$ cat src/rtl/trig_clk_div.sv
// Multi-channel, trigger-armed 50% duty clock divider with optional burst length.
// Define TRIG_CLK_DIV_RETRIG_EN to let a trigger edge restart a channel that is already running.
module trig_clk_div #(
    parameter int unsigned NCH         = 4,
    parameter int unsigned CW          = 8,
    parameter int unsigned BW          = 8,
    parameter int unsigned SYNC_STAGES = 2
) (
    input  logic              Clk_24M,
    input  logic              Rst,
    input  logic [NCH-1:0]    trig,
    input  logic [NCH-1:0]    fall_sel,
    input  logic [NCH*CW-1:0] half_per,
    input  logic [NCH*BW-1:0] burst,
    input  logic [NCH-1:0]    disarm,
    output logic [NCH-1:0]    clk_out,
    output logic [NCH-1:0]    busy,
    output logic [NCH-1:0]    done
);
    typedef enum logic {
        IDLE = 1'b0,
        RUN  = 1'b1
    } state_e;

    state_e         state_q [NCH];
    state_e         state_d [NCH];
    logic [CW-1:0]  hp_q    [NCH];
    logic [CW-1:0]  hp_d    [NCH];
    logic [CW-1:0]  cnt_q   [NCH];
    logic [CW-1:0]  cnt_d   [NCH];
    logic [BW-1:0]  bc_q    [NCH];
    logic [BW-1:0]  bc_d    [NCH];
    logic [BW-1:0]  pcnt_q  [NCH];
    logic [BW-1:0]  pcnt_d  [NCH];
    logic [NCH-1:0] sync_q  [SYNC_STAGES];
    logic [NCH-1:0] prev_q;
    logic [NCH-1:0] clk_q, clk_d;
    logic [NCH-1:0] busy_q, busy_d;
    logic [NCH-1:0] done_q, done_d;
    logic [NCH-1:0] sync_last_c, edge_c, retrig_c, load_c;

    assign sync_last_c = sync_q[SYNC_STAGES-1];
    assign edge_c = (fall_sel & ~sync_last_c & prev_q) | (~fall_sel & sync_last_c & ~prev_q);

`ifdef TRIG_CLK_DIV_RETRIG_EN
    assign retrig_c = edge_c;
`else
    assign retrig_c = '0;
`endif

    // State and trigger pipeline registers
    always_ff @(posedge Clk_24M) begin
        if (Rst) begin
            for (int s = 0; s < SYNC_STAGES; s++) begin
                sync_q[s] <= '0;
            end
            prev_q <= '0;
            clk_q  <= '0;
            busy_q <= '0;
            done_q <= '0;
            for (int i = 0; i < NCH; i++) begin
                state_q[i] <= IDLE;
                hp_q[i]    <= '0;
                cnt_q[i]   <= '0;
                bc_q[i]    <= '0;
                pcnt_q[i]  <= '0;
            end
        end else begin
            sync_q[0] <= trig;
            for (int s = 1; s < SYNC_STAGES; s++) begin
                sync_q[s] <= sync_q[s-1];
            end
            prev_q <= sync_last_c;
            clk_q  <= clk_d;
            busy_q <= busy_d;
            done_q <= done_d;
            for (int i = 0; i < NCH; i++) begin
                state_q[i] <= state_d[i];
                hp_q[i]    <= hp_d[i];
                cnt_q[i]   <= cnt_d[i];
                bc_q[i]    <= bc_d[i];
                pcnt_q[i]  <= pcnt_d[i];
            end
        end
    end

    // Per-channel next state; disarm outranks arming and retriggering
    always_comb begin
        for (int i = 0; i < NCH; i++) begin
            state_d[i] = state_q[i];
            hp_d[i]    = hp_q[i];
            cnt_d[i]   = cnt_q[i];
            bc_d[i]    = bc_q[i];
            pcnt_d[i]  = pcnt_q[i];
            clk_d[i]   = clk_q[i];
            done_d[i]  = 1'b0;
            load_c[i]  = 1'b0;

            if (disarm[i]) begin
                state_d[i] = IDLE;
                clk_d[i]   = 1'b0;
                cnt_d[i]   = '0;
            end else begin
                unique case (state_q[i])
                    IDLE: load_c[i] = edge_c[i];
                    RUN: begin
                        if (retrig_c[i]) begin
                            load_c[i] = 1'b1;
                        end else if (cnt_q[i] == hp_q[i] - CW'(1)) begin
                            cnt_d[i] = '0;
                            clk_d[i] = ~clk_q[i];
                            if (clk_q[i]) begin
                                pcnt_d[i] = pcnt_q[i] + BW'(1);
                                if ((bc_q[i] != '0) && (pcnt_q[i] + BW'(1) == bc_q[i])) begin
                                    done_d[i]  = 1'b1;
                                    state_d[i] = IDLE;
                                end
                            end
                        end else begin
                            cnt_d[i] = cnt_q[i] + CW'(1);
                        end
                    end
                endcase
            end

            // half_per of zero runs as one, i.e. Clk_24M/2
            if (load_c[i]) begin
                state_d[i] = RUN;
                hp_d[i]    = (half_per[i*CW +: CW] == '0) ? CW'(1) : half_per[i*CW +: CW];
                bc_d[i]    = burst[i*BW +: BW];
                cnt_d[i]   = '0;
                pcnt_d[i]  = '0;
                clk_d[i]   = 1'b0;
            end

            busy_d[i] = (state_d[i] == RUN);
        end
    end

    assign clk_out = clk_q;
    assign busy    = busy_q;
    assign done    = done_q;

endmodule

$ cat config.mk
export PLATFORM = ihp-sg13g2
export DESIGN_NAME = trig_clk_div
export DESIGN_NICKNAME = d
export VERILOG_FILES = /design/src/rtl/trig_clk_div.sv
export SDC_FILE = /design/constraint.sdc
export NUM_CORES = 1
export LEC_CHECK = 0
export ABC_CLOCK_PERIOD_IN_PS = 2700
export BUFFER_PORTS_ARGS = -buffer_cell sg13g2_buf_1
export CORE_ASPECT_RATIO = 0.8
export CORE_MARGIN = 20
export CORE_UTILIZATION = 25
export DETAILED_ROUTE_END_ITERATION = 16
export PLACE_DENSITY = 0.47
export SETUP_SLACK_MARGIN = 0.05
export SYNTH_ARGS = -nofsm -noshare
export SYNTH_HDL_FRONTEND = slang
export SYNTH_SLANG_ARGS = --single-unit
$ cat constraint.sdc
create_clock -name Clk_24M -period 2.7 [get_ports Clk_24M]
set_input_delay 0 -clock Clk_24M [delete_from_list [all_inputs] [get_ports Clk_24M]]
set_output_delay 0 -clock Clk_24M [all_outputs]
set_load 0.02 [all_outputs]
==> results of run 1 <==
-- cell type report --
cell class                      instances  area, µm²  share of cell area (%)
Tie cell                              152       1100                    5.25
Timing Repair Buffer                  205       2130                    10.1
Sequential cell                       152       7450                    35.4
Inverter                               87        474                    2.25
Clock buffer                           49       2220                    10.6
Multi-Input combinational cell        698       7610                    36.2
Clock inverter                          8       43.5                   0.207
-- through the flow --
stage / setup WS [ns] / total power, µW / instances
after floorplan: 1.18 / 3260 / 1171
after global placement: 0.852 / 3330 / 1223
after detailed placement: 0.846 / 3330 / 1223
after CTS: 0.830 / 7060 / 1351
after global routing: 0.671 / 7200 / 1351
final: 0.835 / 6980 / 1351
-- critical path, cell delays in order (launching register included) --
cell	delay, ns
dfrbpq_1	0.21
or4_1	0.30
o21ai_1	0.12
nand4_1	0.13
a221oi_1	0.41
and3_1	0.26
buf_1	0.17
and3_1	0.14
-- registers in the layout, indices dropped and copies added, names as in the netlist --
register / count
bc_q: 32
busy: 4
clk_out: 4
cnt_q: 32
done: 4
hp_q: 32
pcnt_q: 32
prev_q: 4
sync_q: 8
-- logic make-up after synthesis --
family          after synthesis  synth area share, %
other cells                   1               0.0446
xor+xnor                     77                 6.87
buf+inv                     169                 7.48
compound gates              126                 7.98
flops                       152                 45.7
mux                          58                 6.46
simple gates                437                 25.4
-- layer usage --
metal	global-route usage, %	share of wire, %
Metal5	0	0
Metal2	11.2	53
Metal3	8.76	47
Metal4	0	0.36
-- power breakdown --
group / switching, µW / total [µW] / internal (µW)
sequential: 15.8 / 3100 / 3090
combinational: 134 / 268 / 133
clock: 976 / 3610 / 2630
total: 1130 / 6980 / 5850
-- timing repair --
item                       CTS  global route
hold buffers                71             0
hold endpoints to repair    75             0
setup endpoints to repair    0             0
-- path summary, 6_finish.rpt --
path,endpoint,slack (ns),startpoint,cells after the start
hold reg to reg,sync_q[0][4],0.26,sync_q[0][0],1
hold / removal,done[0],0.04,disarm[0],4
setup reg to reg,done[3],0.83,hp_q[3][1],7
setup / recovery,done[3],0.83,hp_q[3][1],7
-- synthesized netlist by cell type --
master | number | share of area, %
nor3_2 | 3 | 0.30
nor4_1 | 25 | 1.7
or3_1 | 6 | 0.47
xnor2_1 | 48 | 4.3
a221oi_1 | 6 | 0.53
or2_1 | 5 | 0.28
inv_1 | 87 | 2.9
nand3b_1 | 12 | 0.94
dfrbpq_1 | 152 | 46
buf_8 | 4 | 0.58
buf_2 | 14 | 0.78
a22oi_1 | 53 | 3.5
or4_1 | 6 | 0.53
a21o_1 | 8 | 0.62
and4_1 | 12 | 1.1
nand3_1 | 46 | 2.6
nor3_1 | 65 | 3.6
a21oi_1 | 25 | 1.4
nor2_1 | 57 | 2.5
nor4_2 | 2 | 0.27
or2_2 | 3 | 0.20
mux2_1 | 58 | 6.5
nand2_1 | 39 | 1.7
buf_4 | 8 | 0.71
o21ai_1 | 34 | 1.9
buf_1 | 56 | 2.5
and2_1 | 46 | 2.6
nor2b_1 | 44 | 2.5
tiehi | 1 | 0.045
and3_1 | 12 | 0.94
nand4_1 | 25 | 1.7
xor2_1 | 29 | 2.6
nand2b_1 | 29 | 1.6
-- placed cells by master (no fill, tap or decap), drive strengths merged, types with 8 or more instances in the layout --
cell and instances:
a22oi 53, inv 95, nand2b 29, nand2 39, and4 12, tiehi 152, nand3 46, nor3 68
o21ai 34, or2 8, nor2 57, a21o 8, nand3b 12, nor2b 44, mux2 58, nor4 27
dlygate4sd3 71, and2 46, xnor2 48, and3 12, buf 183, a21oi 25, dfrbpq 152, nand4 25
xor2 29
==> run metrics, run 1 <==
RSZ-0062 raised after global routing no; vias in the first global route 7952; Synth warnings 1; initial antenna violation count 0; Crit Path Max Fanout 7; setup violators final 0; die area 0.0873 mm²; Slew Limit Fails 0; final net count 1423; initial core utilization 25.6%; n_taps 0; HPWL after DPL 23700 µm; drt drc 0; Worst-Skew Late Latency 0.29 ns; Worst EP required 2.88 ns; failing checks max-fanout violations; Lkg Pwr 2.77 µW; synthesized flop and latch total 152; CTS tree done; status finished, violations left; Sink Count 152; total track usage 4.93%; Mapped Cells 1020; Post-Route WL 32100 µm; root buffer cell buf_16; fmax 536 MHz; Cell variety after synth 33; clock buffer depth 3; ANT cells 0; Hold Violations, Final 0; WP data arrival 2.04 ns; number of max-cap violations 0; WHS 0.0427 ns; WS Path Type flop to flop; clk_skew 0.00515 ns; Die X 325 µm; worst slew pin tran 0.430 ns; Peak VDD IR 6.31 mV; power density over the cells 332 mW/mm²; sequential area share after synthesis 45.7%; Final GP Congestion 0.485; antenna-violating nets left 0; Post-CTS Setup Bufs 0; max-fanout violation count 1; Die Y 268 µm; Pre-antenna DRT Iters 4; placed cell area 0.0176 mm²; Mapped Area 0.0163 mm²; Metal3 WL 15100 µm; via/cell ratio 5.43; DR iter-0 viols 238; post-CTS sizing 0; I/O pin count 90; largest net degree at the start of global routing 17; final worst path period need 1.87 ns; DR WL/cell 23.7 µm; CORE AREA 0.0636 mm²; H-Tree Depth 5; share of cells above drive strength 1 4.22%; Filler Cell Count 4157; Worst-path clk slew 0.02 ns; routed wire length on Metal4 116 µm; Port Buffers 89; HP Class input pin to flop; CP Launch Type flop; Critical Path End Type flop; Slew headroom 82.8%; Design Area, Final 0.0210 mm²; final core occ 33.1%; GR Overflow Total 0; Final TNS setup 0 ns; Layout area overhead 29.2%; Tcrit/Tclk final 69.1%; CTS Buf Count 49; first-pass GRT wire length 51100 µm; Synth Area per Inst 16.0 µm²; vias 7333; row count 59; WL Metal2 16900 µm
Power figures use the tool's default switching activity.
==> run 2: changes to the inputs <==
--- a/config.mk
+++ b/config.mk
@@ -5,13 +5,13 @@
 export SDC_FILE = /design/constraint.sdc
 export NUM_CORES = 1
 export LEC_CHECK = 0
-export ABC_CLOCK_PERIOD_IN_PS = 2700
+export ABC_CLOCK_PERIOD_IN_PS = 1700
 export BUFFER_PORTS_ARGS = -buffer_cell sg13g2_buf_1
 export CORE_ASPECT_RATIO = 0.8
 export CORE_MARGIN = 20
 export CORE_UTILIZATION = 25
 export DETAILED_ROUTE_END_ITERATION = 16
-export PLACE_DENSITY = 0.47
+export PLACE_DENSITY = 0.49
 export SETUP_SLACK_MARGIN = 0.05
 export SYNTH_ARGS = -nofsm -noshare
 export SYNTH_HDL_FRONTEND = slang
==> constraint.sdc (replaced) <==
create_clock -name Clk_24M -period 1.7 [get_ports Clk_24M]
set_input_delay 0 -clock Clk_24M [delete_from_list [all_inputs] [get_ports Clk_24M]]
set_output_delay 0 -clock Clk_24M [all_outputs]
set_load 0.02 [all_outputs]
==> run metrics, run 2 (synthesis gave the netlist of run 1 again) <==
critical path cell sequence or4_1 > o21ai_1 > nand4_1 > a221oi_1 > buf_2 > buf_1 > nand4_1 > mux2_1; Worst-path clk slew 0.02 ns; kind of cell adding the most delay to the critical path simple AND/OR/NAND/NOR gates; Layout area overhead 30.6%; most common cell after layout, fill and taps aside tiehi; root buffer cell buf_16; share of cells above drive strength 1 5.30%; Metal3 WL 15100 µm; CP bufs+invs 2; power density over the cells 521 mW/mm²; Slew headroom 86.6%; final net count 1450; fmax 641 MHz; Worst-Skew Late Latency 0.29 ns; worst slew pin tran 0.335 ns; vias in the first global route 8041; max-fanout violation count 1; total track usage 4.94%; Post-Route WL 32100 µm; slowest CP cell or4_1; DR iter-0 viols 214; initial antenna violation count 0; DR WL/cell 23.3 µm; n_taps 0; H-Tree Depth 5; Peak VDD IR 5.23 mV; CTS tree done; Pre-antenna DRT Iters 4; vias 7538; die area 0.0873 mm²; Worst EP required 1.87 ns; CORE AREA 0.0636 mm²; Critical Path Max Stage Delay 0.24 ns; CTS Buf Count 49; WP data arrival 1.73 ns; WL Metal2 16800 µm; clock buffer depth 3; Final TNS setup 0 ns; GR Overflow Total 0; largest net degree at the start of global routing 17; status finished, violations left; first-pass GRT wire length 51200 µm; Slew Limit Fails 0; final worst path period need 1.56 ns; Die Y 268 µm; Critical Path End Type flop; Tcrit/Tclk final 91.8%; HPWL after DPL 24000 µm; RSZ-0062 raised after global routing no; ANT cells 0; setup violators final 0; HP Class input pin to flop; commonest cells after routing, fill and taps aside tiehi (152), dfrbpq_1 (151), buf_1 (146); Design Area, Final 0.0213 mm²; Crit Path Max Fanout 5; Lkg Pwr 2.76 µW; drt drc 0; placed cell area 0.0178 mm²; row count 59; routed wire length on Metal4 286 µm; failing checks max-fanout violations; DR top layer Metal4; I/O pin count 90; CP Launch Type flop; Sink Count 152; Port Buffers 89; initial core utilization 25.6%; WS Path Type flop to flop; Final GP Congestion 0.488; Hold Violations, Final 0; crit-path most repeated cell nand4_1; clk_skew 0.00544 ns; Die X 325 µm; via/cell ratio 5.47; number of max-cap violations 0; antenna-violating nets left 0
==> run 2: cell count changes in the layout (fill, tap and decap cells not counted), sizes merged <==
cell and change:
dlygate4sd3 +1, buf +26
==> run 2: worst min-delay path: stages <==
cell,delay (ns)
buf_1,0.08
nand3b_1,0.06
o21ai_1,0.11
nand3_1,0.09
o21ai_1,0.05
==> run 2: layout make-up <==
| class | count | area, µm² |
|---|---|---|
| fill | 4167 | 42300 |
| multi-input combinational | 698 | 7610 |
| timing repair buffer | 232 | 2370 |
| clock inverter | 8 | 43.5 |
| clock buffer | 49 | 2220 |
| tie | 152 | 1100 |
| sequential | 152 | 7450 |
| inverter | 87 | 474 |
==> run 2: power by group <==
| group | internal, µW | total (µW) | switching [µW] |
|---|---|---|---|
| Clock | 4180 | 5720 | 1530 |
| Sequential | 4900 | 4930 | 24.9 |
| Combinational | 218 | 432 | 214 |
| Total | 9300 | 11100 | 1770 |
==> run 2: path summary, 6_finish.rpt <==
kind	from	to	slack [ns]	depth (start not counted)
min reg2reg	sync_q[0][0]	sync_q[0][4]	0.26	1
max	hp_q[3][0]	pcnt_q[3][1]	0.14	8
max reg2reg	hp_q[3][0]	pcnt_q[3][1]	0.14	8
min	fall_sel[1]	busy[1]	0.14	5
==> run 2: routing by layer <==
layer	vias up	global-route usage, %
Metal2	3310	11.4
Metal4	0	0
Metal1	4173	-
Metal3	55	8.61
Metal5	-	0
==> run 2: through the flow <==
step	hold WS [ns]	std cells	utilization [%]	setup WS [ns]	power, µW
floorplan	0.0901	1171	-	0.183	5180
global placement	0.152	1245	28.0	0.116	5290
detailed placement	0.164	1245	28.0	0.0773	5290
CTS	0.123	1374	33.4	0.0507	11200
global route	0.166	1378	33.5	0.0186	11400
finish	0.135	1378	33.5	0.139	11100
==> run 2: what timing repair did <==
action | 4_1_cts | 5_1_grt
hold buffers | 72 | 0
hold endpoints to repair | 77 | 0
gates resized for setup | 0 | 6
setup buffers | 0 | 4
setup endpoints to repair | 0 | 33
